===== src/rtl/ysyx_23060184_axi_rr_arbiter.sv =====
// N-master to 1-slave AXI4-lite arbiter: grants one master at a time and holds the grant
// until that transaction's response handshake, scheduling round-robin or by fixed priority.
module ysyx_23060184_axi_rr_arbiter #(
    parameter int NUM_MASTERS   = 2,
    parameter int ADDR_WIDTH    = 32,
    parameter int DATA_WIDTH    = 32,
    parameter int RESP_WIDTH    = 2,
    parameter int PRIORITY_MODE = 0
) (
    input  logic                                  clk,
    input  logic                                  rst,
    // master side
    input  logic [NUM_MASTERS-1:0]                m_arvalid,
    output logic [NUM_MASTERS-1:0]                m_arready,
    input  logic [NUM_MASTERS*ADDR_WIDTH-1:0]     m_araddr,
    output logic [NUM_MASTERS-1:0]                m_rvalid,
    input  logic [NUM_MASTERS-1:0]                m_rready,
    output logic [DATA_WIDTH-1:0]                 m_rdata,
    output logic [RESP_WIDTH-1:0]                 m_rresp,
    input  logic [NUM_MASTERS-1:0]                m_awvalid,
    output logic [NUM_MASTERS-1:0]                m_awready,
    input  logic [NUM_MASTERS*ADDR_WIDTH-1:0]     m_awaddr,
    input  logic [NUM_MASTERS-1:0]                m_wvalid,
    output logic [NUM_MASTERS-1:0]                m_wready,
    input  logic [NUM_MASTERS*DATA_WIDTH-1:0]     m_wdata,
    input  logic [NUM_MASTERS*DATA_WIDTH/8-1:0]   m_wstrb,
    output logic [NUM_MASTERS-1:0]                m_bvalid,
    input  logic [NUM_MASTERS-1:0]                m_bready,
    output logic [RESP_WIDTH-1:0]                 m_bresp,
    // slave side
    output logic                                  s_arvalid,
    input  logic                                  s_arready,
    output logic [ADDR_WIDTH-1:0]                 s_araddr,
    input  logic                                  s_rvalid,
    output logic                                  s_rready,
    input  logic [DATA_WIDTH-1:0]                 s_rdata,
    input  logic [RESP_WIDTH-1:0]                 s_rresp,
    output logic                                  s_awvalid,
    input  logic                                  s_awready,
    output logic [ADDR_WIDTH-1:0]                 s_awaddr,
    output logic                                  s_wvalid,
    input  logic                                  s_wready,
    output logic [DATA_WIDTH-1:0]                 s_wdata,
    output logic [DATA_WIDTH/8-1:0]               s_wstrb,
    input  logic                                  s_bvalid,
    output logic                                  s_bready,
    input  logic [RESP_WIDTH-1:0]                 s_bresp,
    // status
    output logic [NUM_MASTERS-1:0]                grant,
    output logic                                  busy
);

    localparam int SW = DATA_WIDTH / 8;
    localparam int IW = (NUM_MASTERS > 1) ? $clog2(NUM_MASTERS) : 1;

    typedef enum logic [2:0] {
        ST_IDLE,
        ST_RD_ADDR,
        ST_RD_DATA,
        ST_WR_REQ,
        ST_WR_RESP
    } state_t;

    state_t                  r_state;
    state_t                  w_state_nxt;
    logic [NUM_MASTERS-1:0]  r_grant;
    logic [IW-1:0]           r_gidx;
    logic [IW-1:0]           r_ptr;
    logic                    r_aw_done;
    logic                    r_w_done;

    logic [NUM_MASTERS-1:0]  w_req;
    logic [NUM_MASTERS-1:0]  w_sel_onehot;
    logic [IW-1:0]           w_sel_idx;
    logic                    w_sel_found;
    logic [IW-1:0]           w_ptr_nxt;
    logic                    w_ar_hs, w_r_hs, w_aw_hs, w_w_hs, w_b_hs;
    logic                    w_wr_both_done;

    logic [ADDR_WIDTH-1:0]   w_araddr_arr [NUM_MASTERS];
    logic [ADDR_WIDTH-1:0]   w_awaddr_arr [NUM_MASTERS];
    logic [DATA_WIDTH-1:0]   w_wdata_arr  [NUM_MASTERS];
    logic [SW-1:0]           w_wstrb_arr  [NUM_MASTERS];

    for (genvar gi = 0; gi < NUM_MASTERS; gi++) begin : g_unpack
        assign w_araddr_arr[gi] = m_araddr[gi*ADDR_WIDTH +: ADDR_WIDTH];
        assign w_awaddr_arr[gi] = m_awaddr[gi*ADDR_WIDTH +: ADDR_WIDTH];
        assign w_wdata_arr[gi]  = m_wdata[gi*DATA_WIDTH +: DATA_WIDTH];
        assign w_wstrb_arr[gi]  = m_wstrb[gi*SW +: SW];
    end

    assign w_req = m_arvalid | m_awvalid;

    // Winner search: starts at the pointer in round-robin mode, at index 0 in fixed mode.
    always_comb begin
        int            j;
        logic [IW-1:0] cand;
        // NOTE: every variable gets a default before any branch so no latch is inferred.
        w_sel_idx    = '0;
        w_sel_found  = 1'b0;
        w_sel_onehot = '0;
        j            = 0;
        cand         = '0;
        for (int i = 0; i < NUM_MASTERS; i++) begin
            if (PRIORITY_MODE != 0) begin
                j = i;
            end else begin
                j = int'(r_ptr) + i;
                if (j >= NUM_MASTERS) j = j - NUM_MASTERS;
            end
            cand = IW'(j);
            if (!w_sel_found && w_req[cand]) begin
                w_sel_found = 1'b1;
                w_sel_idx   = cand;
            end
        end
        w_sel_onehot[w_sel_idx] = w_sel_found;
    end

    assign w_ptr_nxt = (r_gidx == IW'(NUM_MASTERS - 1)) ? '0 : r_gidx + 1'b1;

    assign w_ar_hs        = s_arvalid & s_arready;
    assign w_r_hs         = s_rvalid  & s_rready;
    assign w_aw_hs        = s_awvalid & s_awready;
    assign w_w_hs         = s_wvalid  & s_wready;
    assign w_b_hs         = s_bvalid  & s_bready;
    assign w_wr_both_done = (r_aw_done | w_aw_hs) & (r_w_done | w_w_hs);

    always_comb begin
        w_state_nxt = r_state;
        case (r_state)
            ST_IDLE:    if (w_sel_found)
                            w_state_nxt = m_arvalid[w_sel_idx] ? ST_RD_ADDR : ST_WR_REQ;
            ST_RD_ADDR: if (w_ar_hs)        w_state_nxt = ST_RD_DATA;
            ST_RD_DATA: if (w_r_hs)         w_state_nxt = ST_IDLE;
            ST_WR_REQ:  if (w_wr_both_done) w_state_nxt = ST_WR_RESP;
            ST_WR_RESP: if (w_b_hs)         w_state_nxt = ST_IDLE;
            default:                        w_state_nxt = ST_IDLE;
        endcase
    end

    // Handshake routing is purely combinational through the registered grant index.
    always_comb begin
        m_arready = '0;
        m_rvalid  = '0;
        m_awready = '0;
        m_wready  = '0;
        m_bvalid  = '0;
        s_arvalid = 1'b0;
        s_rready  = 1'b0;
        s_awvalid = 1'b0;
        s_wvalid  = 1'b0;
        s_bready  = 1'b0;
        s_araddr  = '0;
        s_awaddr  = '0;
        s_wdata   = '0;
        s_wstrb   = '0;
        if (r_state != ST_IDLE) begin
            s_araddr = w_araddr_arr[r_gidx];
            s_awaddr = w_awaddr_arr[r_gidx];
            s_wdata  = w_wdata_arr[r_gidx];
            s_wstrb  = w_wstrb_arr[r_gidx];
        end
        case (r_state)
            ST_RD_ADDR: begin
                s_arvalid         = m_arvalid[r_gidx];
                m_arready[r_gidx] = s_arready;
            end
            ST_RD_DATA: begin
                m_rvalid[r_gidx] = s_rvalid;
                s_rready         = m_rready[r_gidx];
            end
            ST_WR_REQ: begin
                s_awvalid         = m_awvalid[r_gidx] & ~r_aw_done;
                m_awready[r_gidx] = s_awready & ~r_aw_done;
                s_wvalid          = m_wvalid[r_gidx] & ~r_w_done;
                m_wready[r_gidx]  = s_wready & ~r_w_done;
            end
            ST_WR_RESP: begin
                m_bvalid[r_gidx] = s_bvalid;
                s_bready         = m_bready[r_gidx];
            end
            default: ;
        endcase
    end

    always_ff @(posedge clk) begin
        if (rst) begin
            r_state   <= ST_IDLE;
            r_grant   <= '0;
            r_gidx    <= '0;
            r_ptr     <= '0;
            r_aw_done <= 1'b0;
            r_w_done  <= 1'b0;
        end else begin
            // NOTE: sequential state uses non-blocking assignments so every register
            // samples the pre-edge values regardless of statement order.
            r_state <= w_state_nxt;
            case (r_state)
                ST_IDLE: begin
                    if (w_sel_found) begin
                        r_gidx  <= w_sel_idx;
                        r_grant <= w_sel_onehot;
                    end
                end
                ST_WR_REQ: begin
                    if (w_wr_both_done) begin
                        r_aw_done <= 1'b0;
                        r_w_done  <= 1'b0;
                    end else begin
                        if (w_aw_hs) r_aw_done <= 1'b1;
                        if (w_w_hs)  r_w_done  <= 1'b1;
                    end
                end
                ST_RD_DATA, ST_WR_RESP: begin
                    if (w_state_nxt == ST_IDLE) begin
                        r_grant <= '0;
                        r_ptr   <= w_ptr_nxt;
                    end
                end
                default: ;
            endcase
        end
    end

    assign m_rdata = s_rdata;
    assign m_rresp = s_rresp;
    assign m_bresp = s_bresp;
    assign grant   = r_grant;
    assign busy    = (r_state != ST_IDLE);

endmodule


===== config.mk =====
export PLATFORM = ihp-sg13g2
export DESIGN_NAME = ysyx_23060184_axi_rr_arbiter
export DESIGN_NICKNAME = d
export VERILOG_FILES = /design/src/rtl/ysyx_23060184_axi_rr_arbiter.sv
export SDC_FILE = /design/constraint.sdc
export NUM_CORES = 1
export LEC_CHECK = 0
export BUFFER_PORTS_ARGS = -buffer_cell sg13g2_buf_2
export CORE_UTILIZATION = 34
export DETAILED_ROUTE_END_ITERATION = 10
export GPL_ROUTABILITY_DRIVEN = 0
export PLACE_DENSITY_LB_ADDON = 0.1
export SYNTH_ARGS = -nofsm -noshare
export SYNTH_HDL_FRONTEND = slang
export SYNTH_SLANG_ARGS = --single-unit

===== constraint.sdc =====
create_clock -name clk -period 1.3 [get_ports clk]
set_input_delay 0.325 -clock clk [delete_from_list [all_inputs] [get_ports clk]]
set_output_delay 0.325 -clock clk [all_outputs]
set_load 0.01 [all_outputs]

==> run_summary.xml, run 1 <==
<?xml version="1.0" encoding="UTF-8"?>
<metrics>
  <group name="outcome">
    <metric name="status" unit="">finished with violations</metric>
    <metric name="violations_in_the_final_reports" unit="">setup timing</metric>
  </group>
  <group name="finish">
    <metric name="most-common-layout-cells" unit="">sg13g2_buf_2 (350), sg13g2_nand2_1 (107), sg13g2_nand2b_1 (105)</metric>
    <metric name="area.growth.synth_to_final" unit="%">93.1</metric>
    <metric name="nFillCells" unit="">718</metric>
    <metric name="layout-drive-gt1-share" unit="%">56.2</metric>
    <metric name="final_nets" unit="">1083</metric>
    <metric name="antenna-diode-count" unit="">0</metric>
    <metric name="multi_input_comb_area" unit="sq mm">0.00371</metric>
    <metric name="layout_commonest_cell" unit="">sg13g2_buf_2</metric>
    <metric name="seq_area" unit="sq um">448</metric>
  </group>
  <group name="grt">
    <metric name="grt_antenna_before_repair" unit="">0</metric>
    <metric name="global_route.overflow_total" unit="">0</metric>
    <metric name="grt_max_degree" unit="">9</metric>
    <metric name="grt_use_metal4" unit="%">0.556</metric>
    <metric name="globalRoute.busiestLayer" unit="">Metal2</metric>
    <metric name="grtUsageTotal" unit="%">11.8</metric>
    <metric name="grt.metal2_usage" unit="%">29.2</metric>
    <metric name="vias_in_the_first_global_route" unit="">4117</metric>
    <metric name="groute.layer.metal3.usage" unit="%">18.7</metric>
    <metric name="grt_first_pass_wirelength" unit="microns">29600</metric>
  </group>
  <group name="sta">
    <metric name="rsz0062_at_grt" unit="">yes</metric>
    <metric name="layout_min_cycle_time" unit="ns">1.33</metric>
    <metric name="drv_fanout" unit="">0</metric>
    <metric name="maxSlewViolCount" unit="">0</metric>
    <metric name="max_clock_freq" unit="MHz">752</metric>
    <metric name="final_setup_viols" unit="">53</metric>
    <metric name="hold_viol" unit="">0</metric>
    <metric name="min_period_over_period" unit="%">102</metric>
    <metric name="timing.setup.tns" unit="ns">-0.318</metric>
    <metric name="tightestPinTransition" unit="ns">0.190</metric>
    <metric name="finalClockSkew" unit="ns">0.000333</metric>
    <metric name="timing.slew.headroom" unit="%">92.4</metric>
    <metric name="final_critical_path_setup_slack" unit="ns">-0.0301</metric>
  </group>
  <group name="detailed_routing">
    <metric name="dr.pass1.iters" unit="">5</metric>
    <metric name="drt-total-wl" unit="microns">22000</metric>
    <metric name="drcViolationCount" unit="">0</metric>
    <metric name="detail_route.wl_per_cell" unit="microns">26.5</metric>
    <metric name="route.detailed.vias_per_inst" unit="">5.29</metric>
    <metric name="routed-wl-metal4" unit="microns">999</metric>
    <metric name="drt-initial-drc-count" unit="">256</metric>
    <metric name="drtAntennaViolNets" unit="">0</metric>
    <metric name="route.vias.total" unit="">4389</metric>
    <metric name="route.metal3.wl" unit="microns">9600</metric>
    <metric name="detail_route.wirelength.metal2" unit="microns">11400</metric>
  </group>
  <group name="floorplan">
    <metric name="io-pin-count" unit="">407</metric>
    <metric name="area_enclosed_by_the_die_boundary" unit="sq mm">0.0225</metric>
    <metric name="floorplan.die.height" unit="microns">150</metric>
    <metric name="number_of_core_rows" unit="">30</metric>
    <metric name="core_area" unit="sq mm">0.0130</metric>
    <metric name="fp.dieW" unit="microns">150</metric>
    <metric name="tapcell.inserted" unit="">0</metric>
    <metric name="start_util" unit="%">34.7</metric>
  </group>
  <group name="synth">
    <metric name="synthesis_stage_register_bit_count" unit="">9</metric>
    <metric name="yosys_warning_total" unit="">1</metric>
    <metric name="post_synthesis_cell_area" unit="sq mm">0.00449</metric>
    <metric name="syn_area_per_cell" unit="sq um">9.48</metric>
    <metric name="yosysSeqAreaShare" unit="%">9.81</metric>
    <metric name="synth.top_cells.by_area" unit="">sg13g2_a21oi_1 (22%), sg13g2_nand2b_1 (21%), sg13g2_nand2_1 (17%)</metric>
    <metric name="synth_top_cell_by_area" unit="">sg13g2_a21oi_1</metric>
    <metric name="synth_top_cell_area_share" unit="%">21.8</metric>
    <metric name="yosys_most_used_dff" unit="">sg13g2_dfrbpq_1</metric>
    <metric name="postSynthCellCount" unit="">474</metric>
    <metric name="synth_cell_types" unit="">29</metric>
  </group>
  <group name="run">
    <metric name="drv.max_cap_violation_count" unit="">0</metric>
  </group>
  <group name="clock_network">
    <metric name="maximum_clock_insertion_buffer_count" unit="">2</metric>
    <metric name="cts_hold_buf" unit="">0</metric>
    <metric name="clkTransAtPathRegs" unit="ns">0.04</metric>
    <metric name="cts_inserted_buffers" unit="">3</metric>
    <metric name="cts.sinks" unit="">9</metric>
    <metric name="cts_tree" unit="">built</metric>
    <metric name="h-tree-depth" unit="">1</metric>
    <metric name="root_buffer" unit="">sg13g2_buf_4</metric>
    <metric name="latest_clock_arrival_within_the_worst_skew_pair" unit="ns">0.17</metric>
  </group>
  <group name="placement">
    <metric name="placement.io_buffers" unit="">334</metric>
    <metric name="detailedPlacementHpwl" unit="microns">18500</metric>
  </group>
  <group name="critical_path">
    <metric name="reg2reg_slack" unit="ns">0.05</metric>
    <metric name="timing.critical_path.fanout_max" unit="">6</metric>
    <metric name="end_of_the_worst_register_to_register_path" unit="">r_state[2]</metric>
    <metric name="worst-endpoint-required" unit="ns">0.98</metric>
    <metric name="critPathCaptureType" unit="">output pin</metric>
    <metric name="worst-r2r-cell-count" unit="">9</metric>
    <metric name="setup.worst_path.start" unit="">r_state[2]</metric>
    <metric name="reg2reg_from" unit="">r_state[2]</metric>
    <metric name="worst-setup-path-type" unit="">flop to output pin</metric>
    <metric name="setup.worst_path.start_class" unit="">flop</metric>
    <metric name="timing.critical_path.arrival" unit="ns">1.01</metric>
  </group>
  <group name="hold_path">
    <metric name="number_of_cells_traversed_by_the_worst_hold_path" unit="">2</metric>
    <metric name="worstHoldEndpoint" unit="">r_state[2]</metric>
    <metric name="holdCritStartpoint" unit="">rst</metric>
    <metric name="holdCritPathClass" unit="">primary input to flop</metric>
  </group>
  <group name="power_and_ir_drop">
    <metric name="pwr_density_cell" unit="mW/mm^2">350</metric>
    <metric name="cellLeakagePower" unit="nW">344</metric>
    <metric name="report.power.total" unit="mW">3.04</metric>
    <metric name="irDropWorstVdd" unit="V">0.00863</metric>
  </group>
</metrics>
-- sequential cells by signal, indices dropped and copies added, names as in the netlist --
| register | flops |
|---|---|
| grant | 2 |
| r_w_done | 1 |
| r_aw_done | 1 |
| r_state | 3 |
| r_gidx | 1 |
| r_ptr | 1 |
-- per-stage QoR --
stage / setup slack (ns) / util, % / instance area [sq um] / std cells / hold slack (ns)
3_5_place_dp: 0.0240 / 58.1 / 7520 / 807 / 0.307
4_1_cts: -0.0285 / 63.3 / 8200 / 820 / 0.312
3_3_place_gp: 0.0443 / 58.1 / 7520 / 807 / 0.308
2_1_floorplan: 0.193 / - / 4550 / 482 / 0.297
5_1_grt: -0.0991 / 67.0 / 8670 / 829 / 0.311
6_report: -0.0301 / 67.0 / 8670 / 829 / 0.312
-- cells by family (layout without fill, tap and decap cells) --
| family | count (synthesis) | count (layout) | synth area share (%) |
|---|---|---|---|
| compound gates | 117 | 117 | 24.0 |
| other cells | 1 | 9 | 0.162 |
| buf+inv | 81 | 428 | 14.9 |
| flops | 9 | 9 | 9.81 |
| mux | 5 | 5 | 2.10 |
| simple gates | 261 | 261 | 49.0 |
-- area by class of cell --
type,count,share of cell area (%)
Multi-Input combinational cell,383,42.8
Sequential cell,9,5.17
Timing Repair Buffer,418,50.4
Tie cell,9,0.753
Clock buffer,3,0.502
Clock inverter,1,0.0627
Inverter,6,0.376
-- what timing repair did --
item / in CTS / in global routing
endpoints found under the setup margin: 107 / 113
pin swaps: 1 / 13
gates resized for setup: 87 / 67
setup buffers: 9 / 9
-- critical path: stages (launching register included) --
cell and delay, ns:
sg13g2_dfrbpq_2 0.21, sg13g2_nand3b_1 0.13, sg13g2_buf_4 0.11, sg13g2_or2_1 0.16
sg13g2_nor2_2 0.06, sg13g2_and2_1 0.09, sg13g2_buf_2 0.08
-- report_power, final --
part	switching (mW)	internal, mW	total (mW)
registers	0.0210	0.419	0.440
clock network	0.0686	0.0870	0.156
logic	1.10	1.35	2.44
total	1.19	1.85	3.04
-- cells in the mapped netlist (3+ instances only) --
cell type / count
sg13g2_inv_1: 6
sg13g2_nor2_1: 12
sg13g2_nand2b_1: 105
sg13g2_a21oi_1: 108
sg13g2_dfrbpq_1: 9
sg13g2_nor3_1: 5
sg13g2_nand3b_1: 4
sg13g2_nand2_1: 108
sg13g2_nor2b_1: 4
sg13g2_buf_1: 61
sg13g2_or2_1: 3
sg13g2_mux2_1: 3
sg13g2_buf_2: 11
sg13g2_and2_1: 11
sg13g2_o21ai_1: 5
-- how the worst max path moves through the flow --
stage	end	slack [ns]
global route	m_awready[1]	-0.1
global placement	s_awaddr[10]	0.04
CTS	s_wdata[13]	-0.03
detailed placement	s_awaddr[1]	0.02
finish	m_awready[1]	-0.03
floorplan	r_ptr	0.19
-- per-layer routing --
layer,share of wire [%],vias to the layer above
Metal1,-,2204
Metal2,52,2036
Metal3,44,149
Metal4,4.5,0
Metal5,0,-
Power figures use the tool's default switching activity.
==> inputs of run 2 (changes only) <==
Settings changed: ABC_AREA set to 1, CORE_UTILIZATION 34 to 33.
==> run 2 against run 1 <==
  * The flow still finishes with violations (setup timing)
  * Global-route usage increased by 1.2 points
  * Critical path depth rose by 1
  * Design area is 2.2% lower
  * Largest power group unchanged
  * First-iteration DRC count fell by 1.6%
==> run_summary.xml, run 2 <==
<?xml version="1.0" encoding="UTF-8"?>
<metrics>
  <group name="grt">
    <metric name="global_route.overflow_total" unit="">0</metric>
    <metric name="grtUsageTotal" unit="%">13.0</metric>
    <metric name="grt_max_degree" unit="">9</metric>
    <metric name="grt_first_pass_wirelength" unit="microns">32200</metric>
    <metric name="grt_antenna_before_repair" unit="">0</metric>
    <metric name="vias_in_the_first_global_route" unit="">4285</metric>
  </group>
  <group name="detailed_routing">
    <metric name="topRoutingLayerUsed" unit="">Metal5</metric>
    <metric name="dr.pass1.iters" unit="">5</metric>
    <metric name="routed-wl-metal4" unit="microns">892</metric>
    <metric name="drt-initial-drc-count" unit="">252</metric>
    <metric name="detail_route.wirelength.metal2" unit="microns">12300</metric>
    <metric name="drt-total-wl" unit="microns">22900</metric>
    <metric name="route.metal3.wl" unit="microns">9770</metric>
    <metric name="detail_route.wl_per_cell" unit="microns">26.6</metric>
    <metric name="drtAntennaViolNets" unit="">0</metric>
    <metric name="route.vias.total" unit="">4473</metric>
    <metric name="route.detailed.vias_per_inst" unit="">5.20</metric>
    <metric name="drcViolationCount" unit="">0</metric>
  </group>
  <group name="placement">
    <metric name="placement.io_buffers" unit="">334</metric>
    <metric name="detailedPlacementHpwl" unit="microns">20000</metric>
    <metric name="post_placement_setup_slack" unit="ns">-0.0580</metric>
  </group>
  <group name="sta">
    <metric name="min_period_over_period" unit="%">103</metric>
    <metric name="final_critical_path_setup_slack" unit="ns">-0.0383</metric>
    <metric name="finalClockSkew" unit="ns">0.00176</metric>
    <metric name="rsz0062_at_grt" unit="">yes</metric>
    <metric name="timing.setup.tns" unit="ns">-0.244</metric>
    <metric name="layout_min_cycle_time" unit="ns">1.34</metric>
    <metric name="hold_viol" unit="">0</metric>
    <metric name="drv_fanout" unit="">0</metric>
    <metric name="maxSlewViolCount" unit="">0</metric>
    <metric name="max_clock_freq" unit="MHz">747</metric>
    <metric name="timing.slew.headroom" unit="%">92.1</metric>
    <metric name="tightestPinTransition" unit="ns">0.197</metric>
    <metric name="final_setup_viols" unit="">18</metric>
  </group>
  <group name="critical_path">
    <metric name="critPathCaptureType" unit="">output pin</metric>
    <metric name="cpMostUsedCell" unit="">sg13g2_buf_8</metric>
    <metric name="worst-endpoint-required" unit="ns">0.98</metric>
    <metric name="worst-r2r-cell-count" unit="">14</metric>
    <metric name="critical_path.cell_chain" unit="">inv_2 &gt; buf_8 &gt; buf_8 &gt; buf_4 &gt; nand2_1 &gt; a21oi_2 &gt; buf_2</metric>
    <metric name="timing.critical_path.fanout_max" unit="">8</metric>
    <metric name="worst-setup-path-type" unit="">flop to output pin</metric>
    <metric name="end_of_the_worst_register_to_register_path" unit="">grant[1]</metric>
    <metric name="slowest_cell_on_the_critical_path" unit="">sg13g2_dfrbpq_2</metric>
    <metric name="crit_path_max_incr_delay" unit="ns">0.22</metric>
    <metric name="timing.critical_path.arrival" unit="ns">1.01</metric>
    <metric name="reg2reg_slack" unit="ns">0.01</metric>
    <metric name="reg2reg_from" unit="">r_state[2]</metric>
    <metric name="setup.worst_path.start_class" unit="">flop</metric>
  </group>
  <group name="synth">
    <metric name="yosys_most_used_dff" unit="">sg13g2_dfrbpq_1</metric>
    <metric name="post_synthesis_cell_area" unit="sq mm">0.00426</metric>
    <metric name="share_of_the_synthesized_area_in_compound_gates_ao_oa_aoi_oai" unit="%">24.5</metric>
    <metric name="synth.top_cells.by_area" unit="">sg13g2_nand2_1 (36%), sg13g2_a21oi_1 (23%), sg13g2_buf_1 (12%)</metric>
    <metric name="yosysSeqAreaShare" unit="%">10.3</metric>
    <metric name="synth_top_cell_by_area" unit="">sg13g2_nand2_1</metric>
    <metric name="synth_top_cell_area_share" unit="%">36.1</metric>
    <metric name="synth.most_common_cell" unit="">sg13g2_nand2_1</metric>
    <metric name="syn_area_per_cell" unit="sq um">8.69</metric>
    <metric name="yosys_warning_total" unit="">1</metric>
    <metric name="post_synth_and_or_nand_nor_area_fraction" unit="%">48.8</metric>
    <metric name="synth_cell_types" unit="">22</metric>
    <metric name="synth_xor_xnor_area_share" unit="%">0</metric>
    <metric name="synth_common_cells" unit="">sg13g2_nand2_1 (212), sg13g2_a21oi_1 (109), sg13g2_buf_1 (70)</metric>
    <metric name="synthesis_stage_register_bit_count" unit="">9</metric>
    <metric name="combinational_family_with_the_most_area_after_synthesis" unit="">simple AND/OR/NAND/NOR gates</metric>
    <metric name="postSynthCellCount" unit="">490</metric>
    <metric name="muxShareOfSynthArea" unit="%">0</metric>
  </group>
  <group name="finish">
    <metric name="area.growth.synth_to_final" unit="%">99.1</metric>
    <metric name="largest_reg_flops" unit="">3</metric>
    <metric name="nFillCells" unit="">705</metric>
    <metric name="seq_area" unit="sq um">448</metric>
    <metric name="layout_commonest_cell" unit="">sg13g2_buf_2</metric>
    <metric name="final_nets" unit="">1115</metric>
    <metric name="max_flop_register" unit="">r_state</metric>
    <metric name="antenna-diode-count" unit="">0</metric>
    <metric name="multi_input_comb_area" unit="sq mm">0.00325</metric>
    <metric name="layout-drive-gt1-share" unit="%">52.8</metric>
    <metric name="most-common-layout-cells" unit="">sg13g2_buf_2 (355), sg13g2_nand2_1 (211), sg13g2_a21oi_1 (89)</metric>
  </group>
  <group name="clock_network">
    <metric name="maximum_clock_insertion_buffer_count" unit="">2</metric>
    <metric name="cts_tree" unit="">built</metric>
    <metric name="clkTransAtPathRegs" unit="ns">0.04</metric>
    <metric name="h-tree-depth" unit="">1</metric>
    <metric name="latest_clock_arrival_within_the_worst_skew_pair" unit="ns">0.17</metric>
    <metric name="cts_hold_buf" unit="">0</metric>
    <metric name="cts.sinks" unit="">9</metric>
    <metric name="cts_inserted_buffers" unit="">3</metric>
    <metric name="root_buffer" unit="">sg13g2_buf_4</metric>
  </group>
  <group name="hold_path">
    <metric name="worstHoldEndpoint" unit="">r_ptr</metric>
    <metric name="holdCritStartpoint" unit="">r_ptr</metric>
    <metric name="holdCritPathClass" unit="">flop to flop</metric>
    <metric name="number_of_cells_traversed_by_the_worst_hold_path" unit="">2</metric>
  </group>
  <group name="outcome">
    <metric name="status" unit="">finished with violations</metric>
    <metric name="violations_in_the_final_reports" unit="">setup timing</metric>
  </group>
  <group name="power_and_ir_drop">
    <metric name="cellLeakagePower" unit="nW">315</metric>
    <metric name="report.power.total" unit="mW">3.55</metric>
    <metric name="irDropWorstVdd" unit="V">0.0209</metric>
    <metric name="pwr_density_cell" unit="mW/mm^2">419</metric>
  </group>
  <group name="floorplan">
    <metric name="area_enclosed_by_the_die_boundary" unit="sq mm">0.0221</metric>
    <metric name="number_of_core_rows" unit="">29</metric>
    <metric name="tapcell.inserted" unit="">0</metric>
    <metric name="core_area" unit="sq mm">0.0124</metric>
    <metric name="io-pin-count" unit="">407</metric>
    <metric name="fp.dieW" unit="microns">149</metric>
    <metric name="start_util" unit="%">34.3</metric>
    <metric name="floorplan.die.height" unit="microns">149</metric>
  </group>
  <group name="run">
    <metric name="drv.max_cap_violation_count" unit="">0</metric>
  </group>
</metrics>
[run 2: what timing repair did]
action	CTS	global route
endpoints found under the setup margin	113	120
pin swaps	5	8
setup buffers	10	7
cloned	0	0
gates resized for setup	70	66
[run 2: worst max-delay path, delay by kind of cell (launching register included)]
kind / cells / cell delay [ns]
AO/OA/AOI/OAI: 1 / 0.09
buffers and inverters: 5 / 0.46
flip-flops: 1 / 0.22
AND/OR/NAND/NOR: 1 / 0.09
[run 2: final cells by class]
class,instances,share of cell area [%]
repair buffers,431,53.3
multi-input cells,384,38.3
flip-flops and latches,9,5.28
inverters,24,1.73
tie cells,9,0.770
clock buffers,3,0.513
clock inverters,1,0.0642
[run 2: where the power goes]
group          switching (mW)  internal (mW)
clock                  0.0668         0.0869
combinational            1.36           1.57
sequential             0.0281          0.441
total                    1.45           2.10
[run 2: per-layer routing]
metal | track usage (%) | vias up
Metal1 | - | 2258
Metal2 | 33.6 | 2064
Metal3 | 19.8 | 147
Metal4 | 0.188 | 4
Metal5 | 0 | -
[run 2: metrics by stage]
step / cell area (sq um) / utilization [%] / hold slack (ns) / instances
floorplan: 4320 / - / 0.283 / 498
global placement: 7550 / 60.8 / 0.299 / 845
detailed placement: 7550 / 60.8 / 0.306 / 845
CTS: 8000 / 64.4 / 0.317 / 858
global route: 8480 / 68.3 / 0.333 / 861
finish: 8480 / 68.3 / 0.310 / 861
[run 2: cells by family (layout without fill, tap and decap cells)]
group / Yosys count / in the layout
AOI/OAI and AO/OA: 115 / 115
buffers and inverters: 96 / 459
and+or+nand+nor: 269 / 269
DFF: 9 / 9
other: 1 / 9
[run 2: worst max path at each step]
stage / to / cells after the start / start
after detailed placement: grant[0] / 13 / m_arvalid[0]
after global routing: s_awvalid / 8 / r_state[2]
final: s_wdata[4] / 7 / r_gidx
after global placement: grant[0] / 12 / r_state[1]
after CTS: s_wvalid / 8 / r_state[2]
after floorplan: grant[0] / 11 / m_arvalid[0]
==> inputs of run 3 (changes only) <==
Settings changed: GPL_TIMING_DRIVEN set to 0.
Clock period 1.3 ns to 1.4 ns, I/O delays scaled along.
==> run 3 against run 2 <==
  * Hold slack better by 0.060 ns
  * The run still ends with setup timing unresolved
  * Highest routed layer unchanged
  * Clock power fell by 9%
  * Non-clock buffer count is 85 higher
  * Clock skew increased by 0.0041 ns
  * Sequential power shrank 9.0%
  * Global-route usage rose by 2.3 points
  * Critical path depth rose by 5
==> run_summary.xml, run 3 (synthesis results as in run 2) <==
<?xml version="1.0" encoding="UTF-8"?>
<metrics>
  <group name="sta">
    <metric name="timing.slew.headroom" unit="%">89.0</metric>
    <metric name="final_setup_viols" unit="">81</metric>
    <metric name="finalClockSkew" unit="ns">0.00591</metric>
    <metric name="max_clock_freq" unit="MHz">663</metric>
    <metric name="tightestPinTransition" unit="ns">0.275</metric>
    <metric name="maxSlewViolCount" unit="">0</metric>
    <metric name="layout_min_cycle_time" unit="ns">1.51</metric>
    <metric name="drv_fanout" unit="">0</metric>
    <metric name="finalHoldWorstSlack" unit="ns">0.370</metric>
    <metric name="min_period_over_period" unit="%">108</metric>
    <metric name="final_critical_path_setup_slack" unit="ns">-0.109</metric>
    <metric name="hold_viol" unit="">0</metric>
    <metric name="rsz0062_at_grt" unit="">yes</metric>
  </group>
  <group name="placement">
    <metric name="detailedPlacementHpwl" unit="microns">23600</metric>
    <metric name="placement.io_buffers" unit="">369</metric>
    <metric name="post_placement_setup_slack" unit="ns">-0.416</metric>
  </group>
  <group name="outcome">
    <metric name="status" unit="">finished with violations</metric>
    <metric name="violations_in_the_final_reports" unit="">setup timing</metric>
  </group>
  <group name="floorplan">
    <metric name="fp.dieW" unit="microns">149</metric>
    <metric name="area_enclosed_by_the_die_boundary" unit="sq mm">0.0221</metric>
    <metric name="core_area" unit="sq mm">0.0124</metric>
    <metric name="tapcell.inserted" unit="">0</metric>
    <metric name="io-pin-count" unit="">407</metric>
    <metric name="number_of_core_rows" unit="">29</metric>
    <metric name="floorplan.die.height" unit="microns">149</metric>
    <metric name="start_util" unit="%">34.3</metric>
  </group>
  <group name="clock_network">
    <metric name="root_buffer" unit="">sg13g2_buf_4</metric>
    <metric name="cts_inserted_buffers" unit="">3</metric>
    <metric name="maximum_clock_insertion_buffer_count" unit="">2</metric>
    <metric name="latest_clock_arrival_within_the_worst_skew_pair" unit="ns">0.17</metric>
    <metric name="h-tree-depth" unit="">1</metric>
    <metric name="clkTransAtPathRegs" unit="ns">0.04</metric>
    <metric name="cts.sinks" unit="">9</metric>
    <metric name="cts_tree" unit="">built</metric>
  </group>
  <group name="critical_path">
    <metric name="worst-endpoint-required" unit="ns">1.44</metric>
    <metric name="worst-r2r-cell-count" unit="">12</metric>
    <metric name="crit_path_end" unit="">r_ptr</metric>
    <metric name="timing.critical_path.fanout_max" unit="">7</metric>
    <metric name="critPathCaptureType" unit="">flop</metric>
    <metric name="reg2reg_from" unit="">r_gidx</metric>
    <metric name="worst-setup-path-type" unit="">flop to flop</metric>
    <metric name="timing.critical_path.arrival" unit="ns">1.55</metric>
    <metric name="reg2reg_slack" unit="ns">-0.11</metric>
    <metric name="setup.worst_path.start_class" unit="">flop</metric>
    <metric name="end_of_the_worst_register_to_register_path" unit="">r_ptr</metric>
    <metric name="setup.worst_path.start" unit="">r_gidx</metric>
  </group>
  <group name="grt">
    <metric name="grt_max_degree" unit="">9</metric>
    <metric name="vias_in_the_first_global_route" unit="">4471</metric>
    <metric name="grtUsageTotal" unit="%">15.3</metric>
    <metric name="global_route.overflow_total" unit="">0</metric>
    <metric name="grt_first_pass_wirelength" unit="microns">36900</metric>
    <metric name="grt_antenna_before_repair" unit="">0</metric>
  </group>
  <group name="power_and_ir_drop">
    <metric name="switching_share" unit="%">40.1</metric>
    <metric name="irDropWorstVdd" unit="V">0.00422</metric>
    <metric name="pwr_density_cell" unit="mW/mm^2">424</metric>
    <metric name="power_report.internal_total" unit="mW">2.78</metric>
    <metric name="share_clk_of_total_power" unit="%">3.0</metric>
    <metric name="p_switching" unit="mW">1.86</metric>
    <metric name="cellLeakagePower" unit="nW">250</metric>
    <metric name="share_comb_of_total_power" unit="%">87.8</metric>
    <metric name="power_frac_seq" unit="%">9.2</metric>
  </group>
  <group name="detailed_routing">
    <metric name="drtAntennaViolNets" unit="">0</metric>
    <metric name="drt-initial-drc-count" unit="">484</metric>
    <metric name="detail_route.wirelength.metal2" unit="microns">16100</metric>
    <metric name="route.detailed.vias_per_inst" unit="">5.99</metric>
    <metric name="routed-wl-metal4" unit="microns">3760</metric>
    <metric name="route.vias.total" unit="">5664</metric>
    <metric name="route.metal3.wl" unit="microns">12700</metric>
    <metric name="dr.pass1.iters" unit="">4</metric>
    <metric name="drcViolationCount" unit="">0</metric>
    <metric name="detail_route.wl_per_cell" unit="microns">34.4</metric>
    <metric name="drt-total-wl" unit="microns">32600</metric>
  </group>
  <group name="finish">
    <metric name="nFillCells" unit="">394</metric>
    <metric name="layout-drive-gt1-share" unit="%">66.8</metric>
    <metric name="area.growth.synth_to_final" unit="%">157</metric>
    <metric name="layout_commonest_cell" unit="">sg13g2_buf_2</metric>
    <metric name="antenna-diode-count" unit="">0</metric>
    <metric name="most-common-layout-cells" unit="">sg13g2_buf_2 (379), sg13g2_nand2_1 (158), sg13g2_a21oi_2 (94)</metric>
    <metric name="largest_reg_flops" unit="">3</metric>
    <metric name="max_flop_register" unit="">r_state</metric>
    <metric name="final_nets" unit="">1200</metric>
  </group>
  <group name="hold_path">
    <metric name="number_of_cells_traversed_by_the_worst_hold_path" unit="">2</metric>
    <metric name="holdCritPathClass" unit="">flop to flop</metric>
    <metric name="holdCritStartpoint" unit="">r_ptr</metric>
  </group>
  <group name="run">
    <metric name="drv.max_cap_violation_count" unit="">0</metric>
  </group>
</metrics>
## run 3: cell count changes in the layout (fill, tap and decap cells not counted), moves of 4 or more
cell,previous run,this run
sg13g2_nand2_2,12,65
sg13g2_buf_4,19,4
sg13g2_buf_8,20,37
sg13g2_nand2_1,211,158
sg13g2_buf_1,32,63
sg13g2_a21oi_2,20,94
sg13g2_buf_2,355,379
sg13g2_inv_2,6,2
sg13g2_a21oi_1,89,15
sg13g2_buf_16,8,36
## run 3: repair_timing
| action | CTS | global route |
|---|---|---|
| endpoints found under the setup margin | 104 | 108 |
| hold buffers | 0 | 0 |
| pin swaps | 41 | 27 |
| setup buffers | 10 | 32 |
| gates resized for setup | 188 | 189 |
## run 3: layer usage
layer	vias to the layer above	part of all wire [%]	track usage, %
Metal3	505	39	22.3
Metal1	2429	-	-
Metal4	7	12	0.417
Metal5	-	0.083	0
Metal2	2723	49	40.8
## run 3: area by class of cell
cell class	count	area [sq um]	area share [%]
Buffer	71	1270	11.6
Clock buffer	3	43.5	0.397
Clock inverter	1	5.44	0.0496
Inverter	24	151	1.37
Multi-Input combinational cell	384	3840	35.0
Sequential cell	9	446	4.07
Tie cell	9	65.3	0.596
Timing Repair Buffer	445	5150	46.9
## run 3: worst max-delay path: stages, from the launching register on
cell and delay, ns:
sg13g2_dfrbpq_1 0.19, sg13g2_buf_8 0.08, sg13g2_buf_16 0.07, sg13g2_buf_16 0.07
sg13g2_o21ai_1 0.13, sg13g2_a21oi_2 0.10, sg13g2_nor2_2 0.08, sg13g2_nand2_2 0.06
sg13g2_nor2_2 0.05, sg13g2_nand3_1 0.25, sg13g2_nor2_1 0.16, sg13g2_a21oi_1 0.08
sg13g2_nor2_1 0.08
## run 3: worst min path at each step
stage / slack (ns) / end
6_report: 0.37 / r_ptr
3_3_place_gp: 0.30 / r_ptr
2_1_floorplan: 0.28 / r_ptr
5_1_grt: 0.38 / r_ptr
3_5_place_dp: 0.31 / r_ptr
4_1_cts: 0.33 / r_ptr
## run 3: per-stage QoR
stage | power [mW] | std cells | cell area [sq um] | util [%] | TNS, ns
finish | 4.65 | 946 | 11000 | 88.3 | -3.26
global route | 4.82 | 946 | 11000 | 88.3 | -9.62
CTS | 3.21 | 914 | 9150 | 73.7 | -0.830
detailed placement | 2.51 | 901 | 7910 | 63.7 | -22.80
global placement | 2.38 | 867 | 7670 | 61.7 | -2.23
floorplan | 1.36 | 498 | 4320 | - | 0
## run 3: power by group through the flow
stage               registers (mW)  clock network, mW  logic (mW)
finish                       0.427              0.140        4.08
global route                 0.430              0.148        4.24
CTS                          0.426              0.141        2.64
detailed placement           0.430                  0        2.08
global placement             0.428                  0        1.95
floorplan                    0.429                  0       0.934
